[config.mk]
export PLATFORM = ihp-sg13g2
export DESIGN_NAME = cmd_exec_ctrl
export DESIGN_NICKNAME = d
export VERILOG_FILES = /design/src/rtl/cmd_exec_ctrl.sv
export SDC_FILE = /design/constraint.sdc
export NUM_CORES = 1
export LEC_CHECK = 0
export BUFFER_PORTS_ARGS = -buffer_cell sg13g2_buf_2
export CAP_MARGIN = 20
export CORE_MARGIN = 24
export CORE_UTILIZATION = 38
export DETAILED_ROUTE_END_ITERATION = 12
export PLACE_DENSITY = 0.75
export SETUP_SLACK_MARGIN = 0.4
export SYNTH_ARGS = -nofsm -noshare
export SYNTH_HDL_FRONTEND = slang
export SYNTH_SLANG_ARGS = --single-unit
export TNS_END_PERCENT = 50
[constraint.sdc]
create_clock -name clk -period 1.7 [get_ports clk]
set_input_delay 0.255 -clock clk [delete_from_list [all_inputs] [get_ports clk]]
set_output_delay 0.255 -clock clk [all_outputs]
set_load 0.05 [all_outputs]
[src/rtl/cmd_exec_ctrl.sv]
// Command sequencer: pops one command, runs a single READ/WRITE memory
// transaction with an ack timeout, then pushes one status+data response.
// Strictly one command in flight.
module cmd_exec_ctrl #(
   parameter int ADDR_W         = 16,
   parameter int DATA_W         = 32,
   parameter int TIMEOUT_CYCLES = 256
) (
   input  logic                       clk,
   input  logic                       rst,
   input  logic                       cmd_fifo_empty,
   output logic                       cmd_fifo_rd_en,
   input  logic [8+ADDR_W+DATA_W-1:0] cmd_fifo_rd_data,
   output logic                       mem_req,
   output logic                       mem_we,
   output logic [ADDR_W-1:0]          mem_addr,
   output logic [DATA_W-1:0]          mem_wdata,
   input  logic                       mem_ack,
   input  logic [DATA_W-1:0]          mem_rdata,
   input  logic                       resp_fifo_full,
   output logic                       resp_fifo_wr_en,
   output logic [8+DATA_W-1:0]        resp_fifo_wr_data,
   output logic                       busy,
   output logic [7:0]                 err_count
);

   localparam int CMD_W  = 8 + ADDR_W + DATA_W;
   localparam int RESP_W = 8 + DATA_W;
   localparam int CNT_W  = $clog2(TIMEOUT_CYCLES);

   localparam logic [7:0] OP_READ   = 8'h52;
   localparam logic [7:0] OP_WRITE  = 8'h57;
   localparam logic [7:0] ST_OK     = 8'h00;
   localparam logic [7:0] ST_BAD_OP = 8'h01;
   localparam logic [7:0] ST_TMO    = 8'h02;

   typedef enum logic [1:0] {
      S_IDLE,
      S_FETCH,
      S_ISSUE,
      S_RESP
   } state_t;

   state_t              state_q, state_d;
   logic                we_q, we_d;
   logic [ADDR_W-1:0]   addr_q, addr_d;
   logic [DATA_W-1:0]   wdata_q, wdata_d;
   logic [CNT_W-1:0]    cnt_q, cnt_d;
   logic [RESP_W-1:0]   resp_q, resp_d;
   logic [7:0]          err_q, err_d;

   logic                pop;
   logic                push;
   logic                issue;
   logic [7:0]          opcode;

   assign opcode = cmd_fifo_rd_data[CMD_W-1 -: 8];

   // Next-state, command latch, timeout counter and response/error bookkeeping
   always_comb begin
      state_d = state_q;
      we_d    = we_q;
      addr_d  = addr_q;
      wdata_d = wdata_q;
      cnt_d   = cnt_q;
      resp_d  = resp_q;
      err_d   = err_q;
      pop     = 1'b0;
      push    = 1'b0;
      issue   = 1'b0;
      case (state_q)
         S_IDLE: begin
            if (!cmd_fifo_empty) begin
               pop     = 1'b1;
               state_d = S_FETCH;
            end
         end
         S_FETCH: begin
            addr_d  = cmd_fifo_rd_data[DATA_W +: ADDR_W];
            wdata_d = cmd_fifo_rd_data[DATA_W-1:0];
            cnt_d   = '0;
            if (opcode == OP_READ || opcode == OP_WRITE) begin
               we_d    = (opcode == OP_WRITE);
               state_d = S_ISSUE;
            end else begin
               resp_d  = {ST_BAD_OP, {DATA_W{1'b0}}};
               state_d = S_RESP;
            end
         end
         S_ISSUE: begin
            issue = 1'b1;
            // ack is checked first so it wins over a same-cycle timeout
            if (mem_ack) begin
               resp_d  = {ST_OK, (we_q ? {DATA_W{1'b0}} : mem_rdata)};
               state_d = S_RESP;
            end else if (cnt_q == CNT_W'(TIMEOUT_CYCLES - 1)) begin
               resp_d  = {ST_TMO, {DATA_W{1'b0}}};
               state_d = S_RESP;
            end else begin
               cnt_d = cnt_q + 1'b1;
            end
         end
         S_RESP: begin
            if (!resp_fifo_full) begin
               push    = 1'b1;
               state_d = S_IDLE;
               if (resp_q[RESP_W-1 -: 8] != ST_OK && err_q != 8'hFF) begin
                  err_d = err_q + 8'd1;
               end
            end
         end
         default: state_d = S_IDLE;
      endcase
   end

   // State and datapath registers with synchronous reset
   always_ff @(posedge clk) begin
      if (rst) begin
         state_q <= S_IDLE;
         we_q    <= 1'b0;
         addr_q  <= '0;
         wdata_q <= '0;
         cnt_q   <= '0;
         resp_q  <= '0;
         err_q   <= '0;
      end else begin
         state_q <= state_d;
         we_q    <= we_d;
         addr_q  <= addr_d;
         wdata_q <= wdata_d;
         cnt_q   <= cnt_d;
         resp_q  <= resp_d;
         err_q   <= err_d;
      end
   end

   // Pop/push are gated by rst so a reset cycle never transfers data
   assign cmd_fifo_rd_en    = pop & ~rst;
   assign resp_fifo_wr_en   = push & ~rst;
   assign mem_req           = issue;
   assign mem_we            = issue & we_q;
   assign mem_addr          = issue ? addr_q : '0;
   assign mem_wdata         = issue ? wdata_q : '0;
   assign resp_fifo_wr_data = resp_q;
   assign busy              = (state_q != S_IDLE);
   assign err_count         = err_q;

endmodule

[ihp-sg13g2_excerpts/config.mk]
# Excerpt of ihp-sg13g2/config.mk
# A value set with ?= is a default, which the design's own settings replace.
export DONT_USE_CELLS += \
sg13g2_lgcp_1 \
sg13g2_sighold \
sg13g2_slgcp_1 \
sg13g2_dfrbp_2
export MIN_ROUTING_LAYER    ?= Metal2
export MAX_ROUTING_LAYER    ?= Metal5
[ihp-sg13g2_excerpts/tech.lef]
# Excerpt of ihp-sg13g2/lef/sg13g2_tech.lef
LAYER Metal1
  TYPE ROUTING ;
  DIRECTION HORIZONTAL ;
  PITCH 0.42 ;
  WIDTH 0.16 ;
END Metal1
LAYER Metal2
  TYPE ROUTING ;
  DIRECTION VERTICAL ;
  PITCH 0.48 ;
  WIDTH 0.20 ;
END Metal2
LAYER Metal3
  TYPE ROUTING ;
  DIRECTION HORIZONTAL ;
  PITCH 0.42 ;
  WIDTH 0.20 ;
END Metal3
LAYER Metal4
  TYPE ROUTING ;
  DIRECTION VERTICAL ;
  PITCH 0.48 ;
  WIDTH 0.20 ;
END Metal4
LAYER Metal5
  TYPE ROUTING ;
  DIRECTION HORIZONTAL ;
  PITCH 0.42 ;
  WIDTH 0.20 ;
END Metal5
# Excerpt of ihp-sg13g2/lef/sg13g2_stdcell.lef
SITE CoreSite
  CLASS CORE ;
  SIZE 0.48 BY 3.78 ;
END CoreSite
[ihp-sg13g2_excerpts/setRC.tcl]
# Excerpt of ihp-sg13g2/setRC.tcl
# kohm/um and pF/um, for estimates until the routed wires are extracted.
set_layer_rc -layer Metal2 -resistance 2.53519E-03 -capacitance 1.69121E-04
set_layer_rc -layer Metal3 -resistance 1.54329E-03 -capacitance 1.82832E-04
set_layer_rc -layer Metal4 -resistance 6.31424E-04 -capacitance 1.66454E-04
set_layer_rc -layer Metal5 -resistance 6.84051E-04 -capacitance 8.57431E-05
set_wire_rc -signal -resistance 2.07259E-03 -capacitance 1.73072E-04
set_wire_rc -clock -resistance 2.48603E-03 -capacitance 1.44812E-04
[ihp-sg13g2_excerpts/cells.lib]
/* Excerpt of the cell library that the flow read, with its values unchanged. Cells: for some kinds
   of gate, the type with the most instances after synthesis. Some cells of the worst setup path
   after layout are included. Delay tables are given for some arcs of that path, cut to the rows and
   columns near its slews and loads. Other cells, attributes and tables are omitted. */
/* ihp-sg13g2/lib/sg13g2_stdcell_typ_1p20V_25C.lib */
library (sg13g2_stdcell_typ_1p20V_25C) {
  delay_model : table_lookup;
  capacitive_load_unit (1,pf);
  leakage_power_unit : "1pW";
  time_unit : "1ns";
  voltage_unit : "1V";
  nom_temperature : 25;
  nom_voltage : 1.2;
  operating_conditions (sg13g2_stdcell_typ_1p20V_25C) {
    process : 1;
    temperature : 25;
    voltage : 1.2;
  }
  lu_table_template (TIMING_DELAY_7x7ds1) {
    variable_1 : input_net_transition;
    variable_2 : total_output_net_capacitance;
  }
  cell (sg13g2_a21oi_1) {
    area : 9.072;
    cell_leakage_power : 114.477;
    pin (Y) {
      direction : "output";
      function : "!((A1*A2)+B1)";
      max_capacitance : 0.3;
    }
    pin (A1) {
      direction : "input";
      capacitance : 0.00301392;
    }
    pin (A2) {
      direction : "input";
      capacitance : 0.00304949;
    }
    pin (B1) {
      direction : "input";
      capacitance : 0.00287829;
    }
  }
  cell (sg13g2_and2_1) {
    area : 9.072;
    cell_leakage_power : 137.61;
    pin (X) {
      direction : "output";
      function : "(A*B)";
      max_capacitance : 0.3;
    }
    pin (A) {
      direction : "input";
      capacitance : 0.00254256;
    }
    pin (B) {
      direction : "input";
      capacitance : 0.00253612;
    }
  }
  cell (sg13g2_buf_16) {
    area : 45.36;
    pin (X) {
      direction : "output";
      function : "A";
      max_capacitance : 4.8;
      timing () {
        related_pin : "A";
        timing_sense : positive_unate;
        timing_type : combinational;
        cell_rise (TIMING_DELAY_7x7ds1) {
          index_1 ("0.0186, 0.0966");
          index_2 ("0.001, 0.3744");
          values ( \
            "0.0559696, 0.129942", \
            "0.09361, 0.168776" \
          );
        }
      }
    }
    pin (A) {
      direction : "input";
      capacitance : 0.0170499;
    }
  }
  cell (sg13g2_dfrbpq_1) {
    area : 48.9888;
    cell_leakage_power : 510.516;
    pin (Q) {
      direction : "output";
      function : "IQ";
      max_capacitance : 0.3;
    }
    pin (CLK) {
      direction : "input";
      capacitance : 0.00276968;
    }
    pin (D) {
      direction : "input";
      capacitance : 0.00141962;
    }
    pin (RESET_B) {
      direction : "input";
      capacitance : 0.00508666;
    }
    ff (IQ,IQN) {
      clear : "RESET_B'";
      clocked_on : "CLK";
      next_state : "D";
    }
  }
  cell (sg13g2_dfrbpq_2) {
    area : 50.8032;
    pin (Q) {
      direction : "output";
      function : "IQ";
      max_capacitance : 0.6;
      timing () {
        related_pin : "CLK";
        timing_sense : non_unate;
        timing_type : rising_edge;
        cell_fall (TIMING_DELAY_7x7ds1) {
          index_1 ("0.0186, 0.0966, 0.174");
          index_2 ("0.001, 0.0468");
          values ( \
            "0.166796, 0.229169", \
            "0.204373, 0.266674", \
            "0.229688, 0.291984" \
          );
        }
      }
    }
    pin (CLK) {
      direction : "input";
      capacitance : 0.00277906;
    }
    pin (D) {
      direction : "input";
      capacitance : 0.00142328;
    }
    pin (RESET_B) {
      direction : "input";
      capacitance : 0.00513072;
    }
    ff (IQ,IQN) {
      clear : "RESET_B'";
      clocked_on : "CLK";
      next_state : "D";
    }
  }
  cell (sg13g2_inv_4) {
    area : 10.8864;
    pin (Y) {
      direction : "output";
      function : "!(A)";
      max_capacitance : 1.2;
      timing () {
        related_pin : "A";
        timing_sense : negative_unate;
        timing_type : combinational;
        cell_rise (TIMING_DELAY_7x7ds1) {
          index_1 ("0.0186, 0.0966");
          index_2 ("0.001, 0.0936");
          values ( \
            "0.01671, 0.0844096", \
            "0.031066, 0.126824" \
          );
        }
      }
    }
    pin (A) {
      direction : "input";
      capacitance : 0.0112211;
    }
  }
  cell (sg13g2_nand2_1) {
    area : 7.2576;
    cell_leakage_power : 81.2456;
    pin (Y) {
      direction : "output";
      function : "!(A*B)";
      max_capacitance : 0.3;
    }
    pin (A) {
      direction : "input";
      capacitance : 0.00288593;
    }
    pin (B) {
      direction : "input";
      capacitance : 0.00297812;
    }
  }
  cell (sg13g2_nand2b_2) {
    area : 14.5152;
    pin (Y) {
      direction : "output";
      function : "!(!A_N*B)";
      max_capacitance : 0.6;
      timing () {
        related_pin : "A_N";
        timing_sense : positive_unate;
        timing_type : combinational;
        cell_fall (TIMING_DELAY_7x7ds1) {
          index_1 ("0.0186, 0.0966");
          index_2 ("0.001, 0.0468, 0.078");
          values ( \
            "0.0842136, 0.188233, 0.254974", \
            "0.122387, 0.226631, 0.293458" \
          );
        }
      }
    }
    pin (A_N) {
      direction : "input";
      capacitance : 0.00219968;
    }
    pin (B) {
      direction : "input";
      capacitance : 0.00561566;
    }
  }
}
# The excerpt's cells in the synthesized netlist
[synth_cells_by_type] lib_cell="nand2_1" n=167 area_um2=1212.0
[synth_cells_by_type] lib_cell="dfrbpq_1" n=101 area_um2=4947.9
[synth_cells_by_type] lib_cell="a21oi_1" n=61 area_um2=553.4
[synth_cells_by_type] lib_cell="and2_1" n=57 area_um2=517.1
[synth_cells_by_type] lib_cell="other types (29)" n=184 area_um2=1839.7
[synth_cells_by_type] lib_cell="all cells" n=570 area_um2=9070.1

# Slew, load and delay along the final worst setup path
# Extracted parasitics: loads include the wires, and delays are computed at the effective capacitance, not at the whole load.
[layout_path_start] path_type="reg2out" launch_clock_arrival_ns=0.2962
[layout_path_arcs] lib_cell="dfrbpq_2" pins="CLK -> Q" edge_in_out="rise -> fall" wire_delay_in_ns=0.0000 in_slew_ns=0.0290 fanout=2 output_load_pF=0.0113 cell_delay_ns=0.1858
[layout_path_arcs] lib_cell="nand2b_2" pins="A_N -> Y" edge_in_out="fall -> fall" wire_delay_in_ns=0.0001 in_slew_ns=0.0308 fanout=2 output_load_pF=0.0158 cell_delay_ns=0.1238
[layout_path_arcs] lib_cell="inv_4" pins="A -> Y" edge_in_out="fall -> rise" wire_delay_in_ns=0.0002 in_slew_ns=0.0622 fanout=4 output_load_pF=0.0433 cell_delay_ns=0.0625
[layout_path_arcs] lib_cell="buf_8" pins="A -> X" edge_in_out="rise -> rise" wire_delay_in_ns=0.0005 in_slew_ns=0.0572 fanout=1 output_load_pF=0.0226 cell_delay_ns=0.0830
[layout_path_arcs] lib_cell="buf_16" pins="A -> X" edge_in_out="rise -> rise" wire_delay_in_ns=0.0005 in_slew_ns=0.0260 fanout=4 output_load_pF=0.0568 cell_delay_ns=0.0704
[layout_path_arcs] lib_cell="buf_8" pins="A -> X" edge_in_out="rise -> rise" wire_delay_in_ns=0.0005 in_slew_ns=0.0275 fanout=3 output_load_pF=0.0187 cell_delay_ns=0.0671
[layout_path_arcs] lib_cell="and2_1" pins="B -> X" edge_in_out="rise -> rise" wire_delay_in_ns=0.0004 in_slew_ns=0.0229 fanout=1 output_load_pF=0.0166 cell_delay_ns=0.1204
[layout_path_arcs] lib_cell="buf_8" pins="A -> X" edge_in_out="rise -> rise" wire_delay_in_ns=0.0003 in_slew_ns=0.0784 fanout=1 output_load_pF=0.0568 cell_delay_ns=0.1064
[layout_capture] arrival_ns=1.1191 required_time_ns=1.4450 slack_ns=0.3259

==> out/results.ini <==
[critical_path]
worst_path_largest_cell_delay_ps=190
timing.critical_path.mode_cell=sg13g2_buf_8
crit_path_top_delay_cell=sg13g2_dfrbpq_2
crit_path_max_fanout=4
worst_setup_path_start_kind=register
worstPathRequired_ps=1440
path_class=register to output pin
critPathCaptureType=output pin
crit_path_cell_trace=nand2b_2, inv_4, buf_8, buf_16, buf_8, and2_1, buf_8
cp_data_arrival_time_ps=1120

[floorplan]
i_o_pin_cnt=194
die_y_um=202
dieArea_um2=41000
taps=0
fp.coreArea_um2=23300
die_w_um=202
placement_rows=40
floorplan.initialDensity_pct=38.9

[status]
run_status=complete, but fails checks
violations_in_the_final_reports=fanout limit

[detailed_routing]
drc=0
wirelength_mm=22.9
avgRoutedWirePerCell_um=24.9
routed.top_layer=Metal4
first_iter_violations=274
via_count=4669
postRouteAntennaNets=0
wl_metal3_mm=9.93
post_drt_via_cell_ratio=5.07
wl_metal2_mm=12.4
detailedRoute.firstPassIterationCount=4
dr_wl_metal4_um=525

[clock_network]
worst_skew_pair.late_latency_ps=300
clk_pin_slew_worst_paths_ps=30
clock_tree_from_tritoncts=built
cts-buffers-inserted=17
htree_levels=4
ctsRootBufferMaster=sg13g2_buf_8
cts.path.max_buffers=2
numClockSinks=101

[global_routing]
globalRouteOverflowTotal=0
grt_util_all_layers_pct=7.38
antenna_violations_before_repair=0
grt_pass1_wl_mm=34.1
grt_max_degree=17
grt_pass1_vias=4857

[min_path]
hold_class=input pin to register

[timing]
final_max_slew_viol_count=0
fanout_violations=1
setup_violations=0
grt_setup_unrepaired=true
final_min_period_over_clock_period_pct=80.8
min_period_ps=1370
finalClockSkew_ps=2.67
worst_slew_margin_rel_pct=90.7
hold_viol_final=0
max_clock_freq_ghz=0.728
timing_worst_slew_pin_value_ps=233
finalSetupTns_ps=0

[yosys]
post-synth-top-count-cell=sg13g2_nand2_1
synth_sequential_area_ratio_pct=54.6
postSynthCellCount=570
synth.area.top_cells=sg13g2_dfrbpq_1 (55%), sg13g2_nand2_1 (13%), sg13g2_a21oi_1 (6.1%)
mappedNetlistArea_um2=9070
synth_cell_type_count=33
yosys_warnings=1
yosys.area.top_type_share_pct=54.6
syn_avg_cell_area_um2=15.9
largest_area_contributor_in_the_synthesized_netlist=sg13g2_dfrbpq_1
ys_ff_latch=101
dominantRegCellSynth=sg13g2_dfrbpq_1
synth.top_cells.by_count=sg13g2_nand2_1 (167), sg13g2_dfrbpq_1 (101), sg13g2_a21oi_1 (61)

[placed_design]
finalWeightedCongestion=0.561
place_hpwl_mm=17.9
buffer_ports.inserted=187
place.detailed.instances=872

[layout]
layout.filler_cells=1275
num_antenna_cells=0
stdcell_count=921
areaGrowthSynthToFinish_pct=48.2
final_layout_size_suffix_gt1_share_pct=26.5
design.final.nets=1005

[power_and_ir_drop]
total_leakage_power_nw=718
power.ir.vdd_worst_mv=12.7
power_per_cell_area_nw_per_um2=475

[run]
timing.max_cap.violations=0

[where the power goes]
group	switching [mW]	internal, mW
Sequential	0.0468	3.39
Clock	0.714	1.43
Combinational	0.470	0.339
Total	1.23	5.16
[through the flow]
stage | util (%) | setup WS [ps] | area (µm²) | power [mW] | hold WS (ps)
floorplan | - | 424 | 9840 | 3.90 | 277
global placement | 49.4 | 303 | 11500 | 4.11 | 282
detailed placement | 49.4 | 237 | 11500 | 4.12 | 287
CTS | 56.7 | 315 | 13200 | 6.38 | 91.1
global route | 57.7 | 273 | 13400 | 6.61 | 90.7
finish | 57.7 | 326 | 13400 | 6.39 | 114
[critical path, delay by kind of cell (launching register included)]
kind	cells	cell delay, ps
buf+inv	5	390
simple gates	2	240
flops	1	190
[path summary, 6_finish.rpt]
path / start / slack (ps) / endpoint / cells after the start
worst min register to register: resp_fifo_wr_data[11] / 290 / resp_fifo_wr_data[11] / 2
worst max-delay path: state_q[0] / 330 / mem_wdata[26] / 7
worst max register to register: cnt_q[5] / 440 / resp_fifo_wr_data[30] / 6
worst min-delay path: mem_rdata[3] / 110 / resp_fifo_wr_data[3] / 3
[flip-flops by register name, summed over array words and instances (netlist names)]
name	cells
addr_q	16
we_q	1
err_count	8
state_q	2
resp_fifo_wr_data	34
wdata_q	32
cnt_q	8
[routing by layer]
| metal | global-route usage (%) | up-vias |
|---|---|---|
| Metal3 | 11.6 | 87 |
| Metal2 | 18.6 | 2051 |
| Metal1 | - | 2531 |
| Metal5 | 0 | - |
| Metal4 | 0.0532 | 0 |
[placed cells by master (no fill, tap or decap), drive strengths merged]
cell type  synthesis  routed
or2                1       1
inv               13      24
and4               5       5
buf               48     283
nand3             14      14
tiehi              1     101
and3               7       7
nand2b             5       5
a22oi              3       3
dfrbpq           101     101
nand4              5       5
mux2               2       2
a21oi             61      61
tielo              1       6
nand3b             2       2
a221oi             3       3
a21o               8       8
nor2              11      11
nand2            167     167
nor3               6       6
o21ai             41      41
and2              57      57
nor2b              3       3
xnor2              2       2
nor4               3       3
[layout make-up]
type / count / area, µm² / area share (%)
Clock buffer: 17 / 749 / 5.58
Tie cell: 107 / 777 / 5.78
Timing Repair Buffer: 266 / 3250 / 24.1
Multi-Input combinational cell: 406 / 3580 / 26.6
Sequential cell: 101 / 4950 / 36.8
Inverter: 13 / 79.8 / 0.594
Clock inverter: 11 / 59.9 / 0.445
[kinds of logic (layout without fill, tap and decap cells)]
| family | Yosys count | count (layout) | synth area share [%] |
|---|---|---|---|
| and+or+nand+nor | 286 | 286 | 26.2 |
| AOI/OAI and AO/OA | 116 | 116 | 12.2 |
| DFF | 101 | 101 | 54.6 |
| buffers and inverters | 61 | 307 | 6.16 |
| other | 2 | 107 | 0.160 |
| xor gates and xnor gates | 2 | 2 | 0.320 |
| muxes | 2 | 2 | 0.400 |
[repair_timing]
item | CTS | global route
hold buffers | 0 | 0
pin swaps | 15 | 3
endpoints found under the hold margin | 0 | 0
setup buffers | 6 | 15
endpoints found under the setup margin | 118 | 117
gates resized for setup | 118 | 18
No activity file was read; power rests on OpenSTA's default activity.
